This run uses the IHP SG13G2 PDK with a modified .lib file. The gates' delay, capacitance and power values were changed, so the results differ from those of the original IHP SG13G2. The other PDK files (.lef, .gds, wire RC) are unchanged.

`src/rtl/mtap_pkg.sv`:
```
// Shared definitions for the clocked joypad multitap.
//   MTAP_MAX_PORTS   : largest supported NPORTS
//   MTAP_IDX_W       : width of the scan index / PORT_IDX output
//   MTAP_OVF_DEFAULT : default data returned once the scan runs past the last port
//   mtap_state_e     : scan FSM states
//   port_slice(k,dw) : LSB position of port k inside the packed pad bus
package mtap_pkg;

  localparam int MTAP_MAX_PORTS = 8;
  localparam int MTAP_IDX_W = 4;
  localparam logic [3:0] MTAP_OVF_DEFAULT = 4'b0000;

  typedef enum logic {
    ST_SCAN = 1'b0,
    ST_OVF  = 1'b1
  } mtap_state_e;

  function automatic int unsigned port_slice(input int unsigned k, input int unsigned dw);
    return k * dw;
  endfunction

endpackage

```
`src/rtl/mtap_sync_edge.sv`:
```
// Synchroniser for one host control line plus rising-edge detect.
//   clk_i   : system clock
//   reset_i : synchronous active-high reset, clears the whole chain
//   async_i : host signal, asynchronous to clk_i
//   sync_o  : async_i after STAGES flops
//   rise_o  : one-cycle pulse when sync_o goes 0 -> 1
module mtap_sync_edge #(
  parameter int STAGES = 2
) (
  input  logic clk_i,
  input  logic reset_i,
  input  logic async_i,
  output logic sync_o,
  output logic rise_o
);

  logic [STAGES-1:0] chain_q;
  logic              last_q;

  always_ff @(posedge clk_i) begin
    if (reset_i) begin
      chain_q <= '0;
      last_q  <= 1'b0;
    end else begin
      chain_q <= {chain_q[STAGES-2:0], async_i};
      last_q  <= chain_q[STAGES-1];
    end
  end

  assign sync_o = chain_q[STAGES-1];
  assign rise_o = chain_q[STAGES-1] & ~last_q;

endmodule

```
`src/rtl/upd65005_mtap_sync.sv`:
```
// Clocked joypad multitap. Synchronises host SEL/CLR, steps a scan index on every
// SEL rise, fans SEL/CLR out to the pads and returns the selected pad's nibble on a
// registered output. Past the last port the index saturates and OVF_VAL is returned.
// In bypass only port 0 is connected.
//   clk_i       : system clock
//   reset_i     : synchronous active-high reset
//   host_clr_i  : host CLR (async)
//   host_sel_i  : host SEL (async)
//   bypass_i    : 1 = port 0 passthrough, index held at 0
//   d_out_o     : registered data to host
//   pd_i        : pad data, port k at [k*DW +: DW]
//   p_clr_o     : per-port CLR
//   p_sel_o     : per-port SEL (1 = idle)
//   port_idx_o  : current scan index, NPORTS means overflow
//
// state   | meaning
// --------+-----------------------------------------------
// ST_SCAN | idx < NPORTS, a pad is selected
// ST_OVF  | idx == NPORTS, no pad selected, SEL rises hold
module upd65005_mtap_sync
  import mtap_pkg::*;
#(
  parameter int NPORTS = 5,
  parameter int DW = 4,
  parameter int SYNC_STAGES = 2,
  parameter logic [DW-1:0] OVF_VAL = DW'(MTAP_OVF_DEFAULT)
) (
  input  logic                    clk_i,
  input  logic                    reset_i,
  input  logic                    host_clr_i,
  input  logic                    host_sel_i,
  input  logic                    bypass_i,
  output logic [DW-1:0]           d_out_o,
  input  logic [NPORTS*DW-1:0]    pd_i,
  output logic [NPORTS-1:0]       p_clr_o,
  output logic [NPORTS-1:0]       p_sel_o,
  output logic [MTAP_IDX_W-1:0]   port_idx_o
);

  localparam logic [MTAP_IDX_W-1:0] LAST_IDX = MTAP_IDX_W'(NPORTS);

  logic clr_s, clr_rise_unused;
  logic sel_s, sel_rise;

  mtap_sync_edge #(.STAGES(SYNC_STAGES)) u_sync_clr (
    .clk_i   (clk_i),
    .reset_i (reset_i),
    .async_i (host_clr_i),
    .sync_o  (clr_s),
    .rise_o  (clr_rise_unused)
  );

  mtap_sync_edge #(.STAGES(SYNC_STAGES)) u_sync_sel (
    .clk_i   (clk_i),
    .reset_i (reset_i),
    .async_i (host_sel_i),
    .sync_o  (sel_s),
    .rise_o  (sel_rise)
  );

  logic [DW-1:0] pad_w [NPORTS];

  for (genvar k = 0; k < NPORTS; k++) begin : g_pad
    assign pad_w[k] = pd_i[port_slice(k, DW) +: DW];
  end

  mtap_state_e             state_q, state_d;
  logic [MTAP_IDX_W-1:0]   idx_q, idx_d;
  logic [DW-1:0]           d_out_q, d_out_d;
  logic [NPORTS-1:0]       p_clr_q, p_clr_d;
  logic [NPORTS-1:0]       p_sel_q, p_sel_d;

  always_comb begin
    state_d = state_q;
    idx_d   = idx_q;
    // CLR is level-dominant, so a SEL rise in the same cycle is discarded.
    if (bypass_i || clr_s) begin
      idx_d   = '0;
      state_d = ST_SCAN;
    end else if (sel_rise) begin
      unique case (state_q)
        ST_SCAN: begin
          idx_d   = idx_q + 1'b1;
          state_d = (idx_q + 1'b1 == LAST_IDX) ? ST_OVF : ST_SCAN;
        end
        default: ;
      endcase
    end

    // Fan-out uses the next index so P_SEL lines up with PORT_IDX.
    p_sel_d = '1;
    p_clr_d = '0;
    if (bypass_i) begin
      p_sel_d[0] = sel_s;
      p_clr_d[0] = clr_s;
    end else begin
      p_clr_d = {NPORTS{clr_s}};
      for (int k = 0; k < NPORTS; k++) begin
        if (idx_d == MTAP_IDX_W'(k)) p_sel_d[k] = sel_s;
      end
    end

    // Output mux samples the current index, giving the extra register stage.
    d_out_d = OVF_VAL;
    if (bypass_i) begin
      d_out_d = pad_w[0];
    end else if (state_q == ST_SCAN) begin
      for (int k = 0; k < NPORTS; k++) begin
        if (idx_q == MTAP_IDX_W'(k)) d_out_d = pad_w[k];
      end
    end
  end

  always_ff @(posedge clk_i) begin
    if (reset_i) begin
      state_q <= ST_SCAN;
      idx_q   <= '0;
      d_out_q <= OVF_VAL;
      p_clr_q <= '0;
      p_sel_q <= '1;
    end else begin
      state_q <= state_d;
      idx_q   <= idx_d;
      d_out_q <= d_out_d;
      p_clr_q <= p_clr_d;
      p_sel_q <= p_sel_d;
    end
  end

  assign d_out_o    = d_out_q;
  assign p_clr_o    = p_clr_q;
  assign p_sel_o    = p_sel_q;
  assign port_idx_o = idx_q;

endmodule

```
`config.mk`:
```
export PLATFORM = ihp-sg13g2
export DESIGN_NAME = upd65005_mtap_sync
export DESIGN_NICKNAME = d
export VERILOG_FILES = /design/src/rtl/mtap_pkg.sv /design/src/rtl/mtap_sync_edge.sv /design/src/rtl/upd65005_mtap_sync.sv
export SDC_FILE = /design/constraint.sdc
export NUM_CORES = 1
export LEC_CHECK = 0
export ABC_AREA = 0
export BUFFER_PORTS_ARGS = -buffer_cell sg13g2_buf_2
export CAP_MARGIN = 20
export CORE_AREA = 35 35 98 101
export CTS_BUF_LIST = sg13g2_buf_16
export CTS_CLUSTER_DIAMETER = 50
export CTS_CLUSTER_SIZE = 6
export DETAILED_ROUTE_END_ITERATION = 8
export DIE_AREA = 0 0 133 136
export GPL_TIMING_DRIVEN = 0
export LIB_FILES = /design/modified/sg13g2_stdcell_typ_1p20V_25C.lib
export PLACE_DENSITY = 0.87
export SLEW_MARGIN = 20
export SYNTH_ARGS = -nofsm -noshare
export SYNTH_HDL_FRONTEND = slang
export SYNTH_HIERARCHICAL = 1
export SYNTH_SLANG_ARGS = --single-unit
```
`constraint.sdc`:
```
create_clock -name clk_i -period 1.2 [get_ports clk_i]
set_clock_uncertainty 0.1 [all_clocks]
set_input_delay 0.06 -clock clk_i [delete_from_list [all_inputs] [get_ports clk_i]]
set_output_delay 0.06 -clock clk_i [all_outputs]
set_load 0.01 [all_outputs]
```
`ihp-sg13g2_excerpts/config.mk`:
```
# Some lines of ihp-sg13g2/config.mk
# A value set with ?= is a default, which the design's own settings replace.
export DONT_USE_CELLS += \
sg13g2_lgcp_1 \
sg13g2_sighold \
sg13g2_slgcp_1 \
sg13g2_dfrbp_2
export IO_PLACER_V ?= Metal2
export IO_PLACER_H ?= Metal3
export CORE_MARGIN ?= 17.5
export PLACE_DENSITY ?= 0.65
export MIN_ROUTING_LAYER    ?= Metal2
export MAX_ROUTING_LAYER    ?= Metal5
```
`ihp-sg13g2_excerpts/tech.lef`:
```
# Some lines of ihp-sg13g2/lef/sg13g2_tech.lef
LAYER Metal1
  TYPE ROUTING ;
  DIRECTION HORIZONTAL ;
  PITCH 0.42 ;
  WIDTH 0.16 ;
END Metal1
LAYER Metal2
  TYPE ROUTING ;
  DIRECTION VERTICAL ;
  PITCH 0.48 ;
  WIDTH 0.20 ;
END Metal2
LAYER Metal3
  TYPE ROUTING ;
  DIRECTION HORIZONTAL ;
  PITCH 0.42 ;
  WIDTH 0.20 ;
END Metal3
LAYER Metal4
  TYPE ROUTING ;
  DIRECTION VERTICAL ;
  PITCH 0.48 ;
  WIDTH 0.20 ;
END Metal4
LAYER Metal5
  TYPE ROUTING ;
  DIRECTION HORIZONTAL ;
  PITCH 0.42 ;
  WIDTH 0.20 ;
END Metal5
# Some lines of ihp-sg13g2/lef/sg13g2_stdcell.lef
SITE CoreSite
  CLASS CORE ;
  SIZE 0.48 BY 3.78 ;
END CoreSite
```
`ihp-sg13g2_excerpts/setRC.tcl`:
```
# Some lines of ihp-sg13g2/setRC.tcl
# Resistance in kohm and capacitance in pF, per um of wire. Final timing uses extracted values instead.
set_layer_rc -layer Metal2 -resistance 2.53519E-03 -capacitance 1.69121E-04
set_layer_rc -layer Metal3 -resistance 1.54329E-03 -capacitance 1.82832E-04
set_layer_rc -layer Metal4 -resistance 6.31424E-04 -capacitance 1.66454E-04
set_layer_rc -layer Metal5 -resistance 6.84051E-04 -capacitance 8.57431E-05
set_wire_rc -signal -resistance 2.07259E-03 -capacitance 1.73072E-04
set_wire_rc -clock -resistance 2.48603E-03 -capacitance 1.44812E-04
```
`ihp-sg13g2_excerpts/modified/cells.lib`:
```
/* modified .lib: these are not the original PDK's values */
/* An excerpt, not the whole library; the values are the modified ones that the flow read. Cells:
   for some kinds of gate, the type with the most instances after synthesis of the first run. Some
   cells of the worst setup path after layout of the first run are included. Some of that path's
   arcs have their delay table, with only the index points near the path's slews and loads. Of an
   arc's conditions, only those that set its delay on the path are kept. Further tables are
   examples, with their first few index points only. Other cells, attributes and tables are omitted.
   */
/* /design/modified/sg13g2_stdcell_typ_1p20V_25C.lib (modified) */
library (sg13g2_stdcell_typ_1p20V_25C) {
  delay_model : table_lookup;
  capacitive_load_unit (1,pf);
  leakage_power_unit : "1pW";
  time_unit : "1ns";
  voltage_unit : "1V";
  nom_voltage : 1.2;
  power_lut_template (POWER_7x7ds1) {
    variable_1 : input_transition_time;
    variable_2 : total_output_net_capacitance;
  }
  lu_table_template (TIMING_DELAY_7x7ds1) {
    variable_1 : input_net_transition;
    variable_2 : total_output_net_capacitance;
  }
  power_lut_template (passive_POWER_7x1ds1) {
    variable_1 : input_transition_time;
  }
  cell (sg13g2_a221oi_1) {
    area : 14.5152;
    pin (Y) {
      direction : "output";
      function : "!((A1*A2)+(B1*B2)+C1)";
      timing () {
        related_pin : "B2";
        timing_sense : negative_unate;
        timing_type : combinational;
        when : "(A1 * !A2 * B1 * !C1)";
        cell_rise (TIMING_DELAY_7x7ds1) {
          index_1 ("0.0186, 0.0966, 0.174, 0.3294");
          index_2 ("0.001, 0.0234, 0.039");
          values ( \
            "0.0719151, 0.205623, 0.297583", \
            "0.0912989, 0.226185, 0.318368", \
            "0.105518, 0.244108, 0.336403", \
            "0.12734, 0.278713, 0.372701" \
          );
        }
      }
    }
    pin (A1) {
      direction : "input";
      capacitance : 0.00397518;
    }
    pin (A2) {
      direction : "input";
      capacitance : 0.00402331;
    }
    pin (B1) {
      direction : "input";
      capacitance : 0.00391887;
    }
    pin (B2) {
      direction : "input";
      capacitance : 0.00404759;
    }
    pin (C1) {
      direction : "input";
      capacitance : 0.00382691;
    }
  }
  cell (sg13g2_a22oi_1) {
    area : 10.8486;
    cell_leakage_power : 170.804;
    pin (Y) {
      direction : "output";
      function : "!((A1*A2)+(B1*B2))";
    }
    pin (A1) {
      direction : "input";
      capacitance : 0.00415884;
    }
    pin (A2) {
      direction : "input";
      capacitance : 0.00414822;
    }
    pin (B1) {
      direction : "input";
      capacitance : 0.00407075;
    }
    pin (B2) {
      direction : "input";
      capacitance : 0.00404062;
    }
  }
  cell (sg13g2_and4_1) {
    area : 14.5152;
    cell_leakage_power : 230.902;
    pin (X) {
      direction : "output";
      function : "(A*B*C*D)";
      timing () {
        related_pin : "A";
        timing_sense : positive_unate;
        timing_type : combinational;
        cell_rise (TIMING_DELAY_7x7ds1) {
          index_1 ("0.0186, 0.0966");
          index_2 ("0.001, 0.0234, 0.039");
          values ( \
            "0.10468, 0.180918, 0.222841", \
            "0.132351, 0.20922, 0.251068" \
          );
        }
      }
    }
    pin (A) {
      direction : "input";
      capacitance : 0.00272524;
    }
    pin (B) {
      direction : "input";
      capacitance : 0.00287016;
    }
    pin (C) {
      direction : "input";
      capacitance : 0.00286487;
    }
    pin (D) {
      direction : "input";
      capacitance : 0.00287402;
    }
  }
  cell (sg13g2_buf_1) {
    area : 7.2576;
    cell_leakage_power : 176.507;
    pin (X) {
      direction : "output";
      function : "A";
    }
    pin (A) {
      direction : "input";
      capacitance : 0.00235393;
    }
  }
  cell (sg13g2_buf_8) {
    area : 23.5872;
    pin (X) {
      direction : "output";
      function : "A";
      timing () {
        related_pin : "A";
        timing_sense : positive_unate;
        timing_type : combinational;
        cell_rise (TIMING_DELAY_7x7ds1) {
          index_1 ("0.0966, 0.174");
          index_2 ("0.001, 0.1872, 0.312");
          values ( \
            "0.0964889, 0.172726, 0.217755", \
            "0.121824, 0.200084, 0.245016" \
          );
        }
      }
    }
    pin (A) {
      direction : "input";
      capacitance : 0.00890841;
    }
  }
  cell (sg13g2_dfrbpq_1) {
    area : 48.9888;
    cell_leakage_power : 1036.35;
    pin (Q) {
      direction : "output";
      function : "IQ";
      timing () {
        related_pin : "CLK";
        timing_sense : non_unate;
        timing_type : rising_edge;
        cell_rise (TIMING_DELAY_7x7ds1) {
          index_1 ("0.0186, 0.0966, 0.174");
          index_2 ("0.0234, 0.039, 0.0648, 0.108");
          values ( \
            "0.128502, 0.153626, 0.19531, 0.264645", \
            "0.150627, 0.175818, 0.217295, 0.286675", \
            "0.165445, 0.190629, 0.2321, 0.301458" \
          );
        }
      }
    }
    pin (CLK) {
      direction : "input";
      capacitance : 0.00360058;
      internal_power () {
        rise_power (passive_POWER_7x1ds1) {
          index_1 ("0.0186, 0.0966");
          values ( \
            "0.00927931, 0.00895482" \
          );
        }
      }
    }
    pin (D) {
      direction : "input";
      capacitance : 0.00184551;
    }
    pin (RESET_B) {
      direction : "input";
      capacitance : 0.00661266;
    }
    ff (IQ,IQN) {
      clear : "RESET_B'";
      clocked_on : "CLK";
      next_state : "D";
    }
  }
  cell (sg13g2_inv_1) {
    area : 5.4432;
    cell_leakage_power : 122.226;
    pin (Y) {
      direction : "output";
      function : "!(A)";
      timing () {
        related_pin : "A";
        timing_sense : negative_unate;
        timing_type : combinational;
        cell_rise (TIMING_DELAY_7x7ds1) {
          index_1 ("0.0186, 0.0966, 0.174");
          index_2 ("0.001, 0.0234");
          values ( \
            "0.0166574, 0.0687665", \
            "0.0322651, 0.103177", \
            "0.040062, 0.130434" \
          );
        }
      }
    }
    pin (A) {
      direction : "input";
      capacitance : 0.0031542;
    }
  }
  cell (sg13g2_mux2_1) {
    area : 18.144;
    cell_leakage_power : 460.654;
    pin (X) {
      direction : "output";
      function : "(!S*A0)+(S*A1)";
      timing () {
        related_pin : "A0";
        timing_sense : positive_unate;
        timing_type : combinational;
        cell_rise (TIMING_DELAY_7x7ds1) {
          index_1 ("0.0186, 0.0966");
          index_2 ("0.001, 0.0234, 0.039");
          values ( \
            "0.0583219, 0.110455, 0.143224", \
            "0.0845385, 0.136917, 0.169757" \
          );
        }
      }
    }
    pin (A0) {
      direction : "input";
      capacitance : 0.00316983;
    }
    pin (A1) {
      direction : "input";
      capacitance : 0.00328846;
    }
    pin (S) {
      direction : "input";
      capacitance : 0.00575735;
    }
  }
  cell (sg13g2_nand2b_1) {
    area : 9.072;
    cell_leakage_power : 192.927;
    pin (Y) {
      direction : "output";
      function : "!(!A_N*B)";
      internal_power () {
        related_pin : "B";
        rise_power (POWER_7x7ds1) {
          index_1 ("0.0186, 0.0966");
          index_2 ("0.001, 0.0234");
          values ( \
            "0.00240375, 0.0025839", \
            "0.00223354, 0.00242871" \
          );
        }
      }
    }
    pin (A_N) {
      direction : "input";
      capacitance : 0.0022646;
    }
    pin (B) {
      direction : "input";
      capacitance : 0.00305562;
    }
  }
  cell (sg13g2_nand3_1) {
    area : 9.072;
    pin (Y) {
      direction : "output";
      function : "!(A*B*C)";
      timing () {
        related_pin : "A";
        timing_sense : negative_unate;
        timing_type : combinational;
        cell_fall (TIMING_DELAY_7x7ds1) {
          index_1 ("0.174, 0.3294, 0.6408");
          index_2 ("0.001, 0.0234");
          values ( \
            "0.0616559, 0.181677", \
            "0.0778651, 0.224069", \
            "0.101411, 0.289216" \
          );
        }
      }
    }
    pin (A) {
      direction : "input";
      capacitance : 0.00290857;
    }
    pin (B) {
      direction : "input";
      capacitance : 0.00303958;
    }
    pin (C) {
      direction : "input";
      capacitance : 0.00300896;
    }
  }
  cell (sg13g2_nor2_1) {
    area : 7.2576;
    cell_leakage_power : 106.971;
    pin (Y) {
      direction : "output";
      function : "!(A+B)";
      timing () {
        related_pin : "A";
        timing_sense : negative_unate;
        timing_type : combinational;
        cell_rise (TIMING_DELAY_7x7ds1) {
          index_1 ("0.0186, 0.0966");
          index_2 ("0.001, 0.0234, 0.039");
          values ( \
            "0.0276856, 0.114125, 0.173379", \
            "0.043303, 0.134666, 0.19412" \
          );
        }
      }
      internal_power () {
        related_pin : "B";
        rise_power (POWER_7x7ds1) {
          index_1 ("0.0186, 0.0966");
          index_2 ("0.001, 0.0234, 0.039");
          values ( \
            "0.00186792, 0.00221729, 0.00221939", \
            "0.00179816, 0.00200548, 0.00203518" \
          );
        }
      }
    }
    pin (A) {
      direction : "input";
      capacitance : 0.00374004;
    }
    pin (B) {
      direction : "input";
      capacitance : 0.00359044;
    }
  }
  cell (sg13g2_o21ai_1) {
    area : 9.072;
    cell_leakage_power : 173.497;
    pin (Y) {
      direction : "output";
      function : "!((A1+A2)*B1)";
      timing () {
        related_pin : "A1";
        timing_sense : negative_unate;
        timing_type : combinational;
        cell_rise (TIMING_DELAY_7x7ds1) {
          index_1 ("0.0186, 0.0966");
          index_2 ("0.001, 0.0234, 0.039");
          values ( \
            "0.0668415, 0.223627, 0.330984", \
            "0.0953483, 0.256032, 0.363672" \
          );
        }
      }
    }
    pin (A1) {
      direction : "input";
      capacitance : 0.00333783;
    }
    pin (A2) {
      direction : "input";
      capacitance : 0.00330719;
    }
    pin (B1) {
      direction : "input";
      capacitance : 0.00317753;
    }
  }
  cell (sg13g2_or3_1) {
    area : 12.7008;
    cell_leakage_power : 209.708;
    pin (X) {
      direction : "output";
      function : "(A+B+C)";
      timing () {
        related_pin : "A";
        timing_sense : positive_unate;
        timing_type : combinational;
        cell_rise (TIMING_DELAY_7x7ds1) {
          index_1 ("0.0186, 0.0966, 0.174");
          index_2 ("0.001, 0.0234");
          values ( \
            "0.0361516, 0.0740303", \
            "0.0590475, 0.0971471", \
            "0.0746138, 0.113325" \
          );
        }
      }
    }
    pin (A) {
      direction : "input";
      capacitance : 0.0025164;
    }
    pin (B) {
      direction : "input";
      capacitance : 0.0024518;
    }
    pin (C) {
      direction : "input";
      capacitance : 0.00233099;
    }
  }
  cell (sg13g2_tiehi) {
    area : 7.2576;
    cell_leakage_power : 133.552;
    pin (L_HI) {
      direction : "output";
      function : "1";
    }
  }
  cell (sg13g2_xnor2_1) {
    area : 14.5152;
    cell_leakage_power : 274.621;
    pin (Y) {
      direction : "output";
      function : "!(A^B)";
      timing () {
        related_pin : "A";
        timing_sense : non_unate;
        timing_type : combinational;
        cell_rise (TIMING_DELAY_7x7ds1) {
          index_1 ("0.0186, 0.0966, 0.174");
          index_2 ("0.001, 0.0234");
          values ( \
            "0.0456927, 0.156589", \
            "0.0688278, 0.18361", \
            "0.0831996, 0.206948" \
          );
        }
      }
    }
    pin (A) {
      direction : "input";
      capacitance : 0.00725211;
    }
    pin (B) {
      direction : "input";
      capacitance : 0.00656392;
    }
  }
}
```
(results with the modified .lib)
After elaboration in Yosys (flattened, before gate mapping)
Index checks and enable logic that the tools add are counted.

storage, ports and cells
  register bits after elaboration = 21
  output and inout bits = 18
  logic and storage cells = 52

cells by class
  add/subtract/negate cells = 1
  equality and inequality tests = 9
  muxes and demuxes = 14
  bitwise operators = 6
  reduce and logical (&&, ||, !) cells = 9

operators with widths
  operator                                       number
  two-way mux 4 bit                              10
  == test 4 x 2 -> 1 bit, second input constant  4
  == test 4 x 3 -> 1 bit, second input constant  3
  OR reduction 3 bit                             4
  == test 4 x 1 -> 1 bit, second input constant  2
  zero test 4 bit                                2
  NOT 1 bit                                      5
  adder 4 x 1 -> 4 bit, second input constant    1
  two-way mux 1 bit                              4
  OR reduction 2 bit                             2
  AND 1 bit                                      1
  logical OR 1 bit                               1

Depth between registers and ports, before layout
Gate-level depths: netlist of the first run.

  depth after elaboration = 8
  gate-level depth with buffers = 5

Cells and area by module
The synthesis of the first run kept the hierarchy.

modules (own cells, without submodules)
  module              instances  cells each  area an instance (um2)  seq. area each (um2)
  upd65005_mtap_sync  1          93          1574.7                  783.8
  mtap_sync_edge      2          8           197.8                   147.0

Least setup slack after synthesis of the first run
Ideal clock, no wire load.

  path type = register to register
  start = reg u_sync_sel.chain_q[1]
  end = reg p_sel_q[0] (netlist: p_sel_o[0])
  setup time = 0.071 ns
  arrival time = 0.584 ns
  required time = 1.029 ns
  slack = 0.445 ns
  stages on the path, launching flop included = 6
  buffers on the path = 0
  clock period less this slack = 0.755 ns
  path through = dfrbpq_1 > nor2b_2 > nor2b_2 > and4_1 > a221oi_1 > nand3b_1

on the way
  cells in the longest elaborated chain, start to end = 6

ends and longest elaborated chain
  what                    line                       source
  start, declared         mtap_sync_edge.sv:17       logic [STAGES-1:0] chain_q;
  start signal, assigned  mtap_sync_edge.sv:25       chain_q <= {chain_q[STAGES-2:0], async_i};
  AND 1 bit               mtap_sync_edge.sv:31       assign rise_o = chain_q[STAGES-1] & ~last_q;
  named net sel_rise      upd65005_mtap_sync.sv:43   logic sel_s, sel_rise;
  two-way mux 4 bit       upd65005_mtap_sync.sv:80   end else if (sel_rise) begin
  two-way mux 4 bit       upd65005_mtap_sync.sv:77   if (bypass_i || clr_s) begin
  zero test 4 bit         upd65005_mtap_sync.sv:99   if (idx_d == MTAP_IDX_W'(k)) p_sel_d[k] = sel_s;
  two-way mux 1 bit       upd65005_mtap_sync.sv:99
  two-way mux 1 bit       upd65005_mtap_sync.sv:93   if (bypass_i) begin
  end signal, assigned    upd65005_mtap_sync.sv:126  p_sel_q <= p_sel_d;
  end, declared           upd65005_mtap_sync.sv:71   logic [NPORTS-1:0] p_sel_q, p_sel_d;

The timed path passes the listed nets, and every way through them passes these cells.
A chain may end at the register's enable or synchronous reset.

Worst setup path in the final report of the first run
  start = reg idx_q[0] (netlist: port_idx_o[0])
  end = reg p_sel_q[0] (netlist: p_sel_o[0])

on the way
  cells in the longest elaborated chain, start to end = 7

ends and longest elaborated chain
  what                    line                       source
  start, declared         upd65005_mtap_sync.sv:68   logic [MTAP_IDX_W-1:0] idx_q, idx_d;
  start signal, assigned  upd65005_mtap_sync.sv:123  idx_q <= idx_d;
  adder 4 x 1 -> 4 bit    upd65005_mtap_sync.sv:83   idx_d = idx_q + 1'b1;
  two-way mux 4 bit       upd65005_mtap_sync.sv:81   unique case (state_q)
  two-way mux 4 bit (*)   upd65005_mtap_sync.sv:80
  two-way mux 4 bit (*)   upd65005_mtap_sync.sv:77
  zero test 4 bit (*)     upd65005_mtap_sync.sv:99
  two-way mux 1 bit (*)   upd65005_mtap_sync.sv:99
  two-way mux 1 bit (*)   upd65005_mtap_sync.sv:93

Every way passes the cells marked *; elsewhere a longest branch is shown, timed or not.

Cells and area after synthesis of the first run, for the excerpt's cell types
instances and area
  cell type         number  area (um2)
  dfrbpq_1          22      1077.8
  nand2b_1          10      90.7
  nor2_1            10      72.6
  nand3_1           9       81.6
  mux2_1            4       72.6
  a22oi_1           4       43.4
  xnor2_1           3       43.5
  or3_1             3       38.1
  buf_1             3       21.8
  tiehi             3       21.8
  inv_1             3       16.3
  buf_8             2       47.2
  o21ai_1           2       18.1
  a221oi_1          1       14.5
  and4_1            1       14.5
  other types (11)  29      295.7
  all cells         109     1970.3

Slew, load and delay along the final worst setup path of the first run
With extracted wires. A load is pins plus wire; the timer also models wire resistance, so a delay can differ from the table's value at that load.

launch
  path type = register to register
  clock arrival at the launching flip-flop = 0.1397 ns

arc by arc
  cell type  arc       transitions   input wire delay (ns)  slew at the input (ns)  fanout  output load (pF)  arc delay (ns)
  dfrbpq_1   CLK -> Q  rise -> rise  0.0000                 0.0243                  6       0.0413            0.1584
  buf_8      A -> X    rise -> rise  0.0010                 0.1000                  3       0.0236            0.1068
  buf_1      A -> X    rise -> rise  0.0003                 0.0293                  8       0.0566            0.2182
  nand3_1    A -> Y    rise -> fall  0.0010                 0.2420                  3       0.0172            0.1639
  a221oi_1   B2 -> Y   fall -> rise  0.0001                 0.1401                  1       0.0084            0.1442
  nand3b_1   A_N -> Y  rise -> rise  0.0002                 0.1161                  1       0.0056            0.0770

end of the path
  arrival time = 1.0107 ns
  required time = 1.1704 ns
  slack = 0.1597 ns

(results with the modified .lib)
==> reports/results.txt, run 1 <==
Fmax achieved = 961 MHz
Logic pwr share = 0.067
Dpl cell area = 2440 µm²
Post-Syn Area per Cell = 17.9 µm²
Max-fanout violation count = 0
Cell Area, Synth = 1900 µm²
I/O pins = 43
Number of port buffers = 42
CP Cell Sequence = buf_8 -> buf_1 -> nand3_1 -> a221oi_1 -> nand3b_1
Tcrit/Tclk final = 0.867
Area of the core = 3800 µm²
Final setup margin = 0.160 ns
Remaining DRCs = 0
Share of layout cells above drive strength 1 = 0.286
Setup crit start kind = flop
Place WS = 0.223 ns
Cell count after placement = 170
Slew HR = 0.903
Die Area = 18,100 µm²
Worst hold path class = in -> reg
Reg power frac = 0.456
Status = complete, no violations
Maximum clock insertion buffer count = 2
Required @ worst endpoint = 1.17 ns
Crit path max fanout = 8
Number of setup buffers added after CTS = 0
Die Ht = 136 µm
Flop-to-flop setup slack = 0.16 ns
Critical path endpoint = p_sel_o[0]
Post-cts resize count = 0
H-tree levels = 2
TritonCTS clock tree = built
Vias in the first global route = 961
Peak supply drop = 0.00505 V
Vias = 978
Worst R2R Path Depth = 5
Final wirelength = 5200 µm
Initial Util = 0.499
Die X = 133 µm
Antenna violations before repair = 0
Hold_buf cts = 7
Clk pin slew, worst setup/hold paths = 0.02 ns
Largest net degree at the start of global routing = 9
Area growth syn-to-layout = 47.4%
RR Endpoint = p_sel_o[0]
Vias/cell = 5.29
Root Driver = buf_16
Final nets = 209
Max Cap Violations = 0
Detailed Route Iter0 Violations = 61
Clock power share = 0.476
Metal3 wire len = 1660 µm
Clock latency at the later pin of the worst-skew pair = 0.14 ns
Setup TNS = 0 ns
Worst Path Arrival = 1.01 ns
# setup viols final = 0
Dpl hpwl = 3920 µm
ANT nets after route = 0
Pre-Repair DR Iteration Count = 4
Sw Share = 0.177
Crit-path slowest cell = buf_1
Well Taps = 0
Placer congestion estimate = 0.472
Max-slew violation count = 0
Post-layout min period = 1.04 ns
CTS Buf Count = 5
Worst path max stage delay = 0.22 ns
Metal4 Wirelength = 268 µm
Worst Setup End Kind = flop
Pwr Density = 631 nW/µm²
Worst-margin pin slew = 0.242 ns
Crit path launch = port_idx_o[0]
# fillers = 171
Worst r2r src = port_idx_o[0]
Rows = 16
Setup Crit Path Kind = reg -> reg
Internal power = 1.45 mW
GRT Residual Overflow = 0
All-Layer GR Usage = 0.0398
RSZ-0062 raised after global routing = false
Wire per inst = 28.1 µm
Diode count = 0
Final Cell Area = 2790 µm²
Fin cells = 185
Synth Warn # = 5
Final Hold Vio Count = 0
WL Metal2 = 3270 µm
First-pass GRT wire length = 7570 µm
Net Switching = 0.312 mW
Leakage power total = 170 nW
CTS sink cnt = 21
Gate Count Post-Synth = 106
==> power by group through the flow <==
stage	logic (mW)	registers [mW]	clock network (mW)
global route	0.130	0.805	0.875
floorplan	0.0475	0.812	0
CTS	0.117	0.804	0.849
global placement	0.0973	0.809	0
finish	0.119	0.804	0.839
detailed placement	0.103	0.810	0
==> worst max-delay path: cells and delay by family (launching register included) <==
| family | cells | cell delay (ns) |
|---|---|---|
| compound gates | 1 | 0.14 |
| buf+inv | 2 | 0.33 |
| simple gates | 2 | 0.24 |
| flops | 1 | 0.16 |
==> routing by layer <==
layer   vias to the layer above  GRT usage  share of wire
Metal1                      510          -              -
Metal2                      423      0.125           0.63
Metal3                       45     0.0444           0.32
Metal4                        0          0          0.052
Metal5                        -          0              0
==> cell usage in the layout, fill, tap and decap left out <==
master / instances
or2_1: 2
buf_2: 42
a22oi_1: 4
mux2_1: 4
and3_1: 1
tiehi: 21
nand3_1: 9
buf_16: 5
nor2_1: 10
dlygate4sd3_1: 7
nand3b_1: 1
buf_8: 2
o21ai_1: 2
nand2b_1: 10
or3_2: 1
a221oi_1: 1
buf_1: 7
xnor2_1: 3
nor4_1: 3
nor3_1: 1
dfrbpq_1: 21
nand2_1: 5
nor2b_2: 3
or3_1: 3
and4_1: 1
nor2b_1: 8
inv_1: 6
a21oi_1: 1
xor2_1: 1
==> per-stage QoR <==
stage	total power, mW	util	hold slack [ns]
CTS	1.77	0.735	0.0243
global route	1.81	0.735	0.0494
finish	1.76	0.735	0.0343
detailed placement	0.912	0.641	0.0496
floorplan	0.859	-	-0.00955
global placement	0.906	0.633	0.0469
==> sequential cells by signal, indices dropped and copies added (netlist names) <==
name	count
port_idx_o	4
state_q	1
u_sync_clr/chain_q	2
d_out_o	4
u_sync_sel/last_q	1
u_sync_sel/chain_q	2
p_clr_o	2
p_sel_o	5
==> layout make-up <==
cell class | instances | area (µm²) | area share
inverters | 3 | 16.3 | 0.00584
tie cells | 21 | 152 | 0.0545
flip-flops and latches | 21 | 1030 | 0.368
clock buffers | 5 | 227 | 0.0812
repair buffers | 53 | 524 | 0.188
plain buffers | 5 | 68.9 | 0.0247
multi-input cells | 74 | 760 | 0.272
clock inverters | 3 | 16.3 | 0.00584
==> worst min path at each step <==
stage                     startpoint                     to  slack, ns  cells after the start
2_1_floorplan                reset_i      u_sync_sel/last_q      -0.01                      1
6_report                     pd_i[6]             d_out_o[2]       0.03                      4
4_1_cts                      pd_i[6]             d_out_o[2]       0.02                      4
3_5_place_dp   u_sync_clr/chain_q[0]  u_sync_clr/chain_q[1]       0.05                      1
5_1_grt                     pd_i[12]             d_out_o[0]       0.05                      4
3_3_place_gp   u_sync_clr/chain_q[0]  u_sync_clr/chain_q[1]       0.05                      1
Note: power is estimated with default switching activity, not from simulation.
==> run 2: changes to the inputs <==
- CORE_AREA: 35 35 98 101 -> default
- CORE_MARGIN: default -> 24
- CORE_UTILIZATION: default -> 41
- DIE_AREA: 0 0 133 136 -> default
- PLACE_DENSITY: 0.87 -> 0.74
- clock period: 1.2 -> 1 ns (I/O delays scaled with it)
(results with the modified .lib)
==> run 2 against run 1 <==
  * Critical path depth rose by 1
  * First-iteration DRC count rose by 8.2%
  * Combinational power rose by 17%
  * Power rose by 20%
  * Setup slack got worse by 0.064 ns
  * Largest cell class unchanged
  * Global-route usage rose by 0.55 points
  * Count of clock-buffer cells in the layout did not move
  * Critical path type is now in -> reg
==> reports/results.txt, run 2 (synthesis results as in run 1) <==
Status = complete, no violations
GRT Residual Overflow = 0
Max Cap Violations = 0
Routing usage on Metal3 = 0.0569
CTS Buf Count = 5
Final nets = 209
Vias in the first global route = 963
Commonest non-fill, non-tap cell in the layout = buf_2
Well Taps = 0
Area growth syn-to-layout = 47.5%
Logic pwr share = 0.066
Worst Path Arrival = 0.88 ns
Remaining DRCs = 0
Clock power share = 0.477
Die Area = 13,500 µm²
Tcrit/Tclk final = 0.905
Crit path max fanout = 4
Post-layout min period = 0.905 ns
Root Driver = buf_16
ANT nets after route = 0
Diode count = 0
Setup Crit Path Kind = in -> reg
Detailed Route Iter0 Violations = 66
Clk pin slew, worst setup/hold paths = 0.02 ns
Setup crit start kind = input port
Required @ worst endpoint = 0.97 ns
Gr busiest metal = Metal2
Worst-margin pin slew = 0.224 ns
Worst hold path class = in -> reg
CTS sink cnt = 21
Final Cell Area = 2800 µm²
Initial Util = 0.436
Routing usage on Metal2 = 0.134
Pwr Density = 755 nW/µm²
# setup viols final = 0
Pre-Repair DR Iteration Count = 4
Vias/cell = 4.98
Net Switching = 0.371 mW
Share of layout cells above drive strength 1 = 0.292
Placer congestion estimate = 0.495
Slew HR = 0.911
Die X = 116 µm
Max-fanout violation count = 0
Vias = 921
Area of the core = 4350 µm²
Sw Share = 0.176
I/O pins = 43
First-pass GRT wire length = 6660 µm
Max-slew violation count = 0
Antenna violations before repair = 0
Reg power frac = 0.457
RSZ-0062 raised after global routing = false
Max FFs per register = 5
GRT Metal4 Usage = 0
Peak supply drop = 0.00815 V
Setup TNS = 0 ns
Worst Setup End Kind = flop
# fillers = 225
Final wirelength = 4190 µm
TritonCTS clock tree = built
Internal power = 1.74 mW
Number of setup buffers added after CTS = 0
Die Ht = 116 µm
H-tree levels = 2
Rows = 17
All-Layer GR Usage = 0.0453
Number of port buffers = 42
Final Hold Vio Count = 0
Hold Path Depth = 4
Maximum clock insertion buffer count = 2
Fmax achieved = 1110 MHz
Leakage power total = 248 nW
Dpl cell area = 2440 µm²
Clock latency at the later pin of the worst-skew pair = 0.14 ns
Largest net degree at the start of global routing = 9
Most frequent cells in the layout = buf_2, dfrbpq_1, tiehi, nor2_1, nand2b_1
Wire per inst = 22.7 µm
Worst R2R Path Depth = 6
Dpl hpwl = 3350 µm
run 2: cell count changes in the layout (fill, tap and decap cells not counted):
cell / previous run / this run
buf_2: 42 / 43
buf_1: 7 / 6
run 2: routing by layer:
| layer | up-vias | routed length (µm) |
|---|---|---|
| Metal4 | 0 | 30 |
| Metal1 | 509 | - |
| Metal3 | 12 | 1490 |
| Metal5 | - | 0 |
| Metal2 | 400 | 2670 |
run 2: power groups by stage:
stage          logic [mW]  registers, mW  clock network, mW
3_5_place_dp        0.122          0.971                  0
2_1_floorplan      0.0570          0.974                  0
6_report            0.139          0.965               1.01
5_1_grt             0.154          0.966               1.06
4_1_cts             0.138          0.965               1.03
3_3_place_gp        0.117          0.971                  0
run 2: stage by stage:
step | hold slack, ns | util | power, mW | cells | setup WS, ns
final | 0.0197 | 0.643 | 2.11 | 185 | 0.0955
after global placement | 0.0470 | 0.554 | 1.09 | 166 | 0.171
after CTS | 0.0129 | 0.642 | 2.13 | 185 | 0.0183
after detailed placement | 0.0482 | 0.560 | 1.09 | 170 | 0.0396
after floorplan | -0.0195 | - | 1.03 | 124 | 0.245
after global routing | 0.0287 | 0.643 | 2.18 | 185 | 0.0232
run 2: critical path, stage by stage:
cell and delay (ns):
dlygate4sd3_1 0.38, buf_2 0.09, or2_1 0.08, nor4_1 0.16
nand2b_1 0.08, nand3_1 0.03
run 2: repair_timing:
action	in CTS	in global routing
resized for setup	0	1
hold buffers	7	0
setup endpoints to repair	0	4
endpoints found under the hold margin	7	0
run 2: area by class of cell:
type,count,area [µm²],area share
buffer,5,68.9,0.0247
clock buffer,5,227,0.0811
clock inverter,3,16.3,0.00584
inverter,3,16.3,0.00584
multi-input combinational,74,760,0.272
sequential,21,1030,0.368
tie,21,152,0.0545
timing repair buffer,53,526,0.188
run 2: worst paths after layout:
kind	startpoint	to	slack [ns]
min	pd_i[5]	d_out_o[1]	0.02
min reg2reg	u_sync_clr/chain_q[0]	u_sync_clr/chain_q[1]	0.05
max reg2reg	port_idx_o[1]	d_out_o[1]	0.11
max	bypass_i	d_out_o[3]	0.1
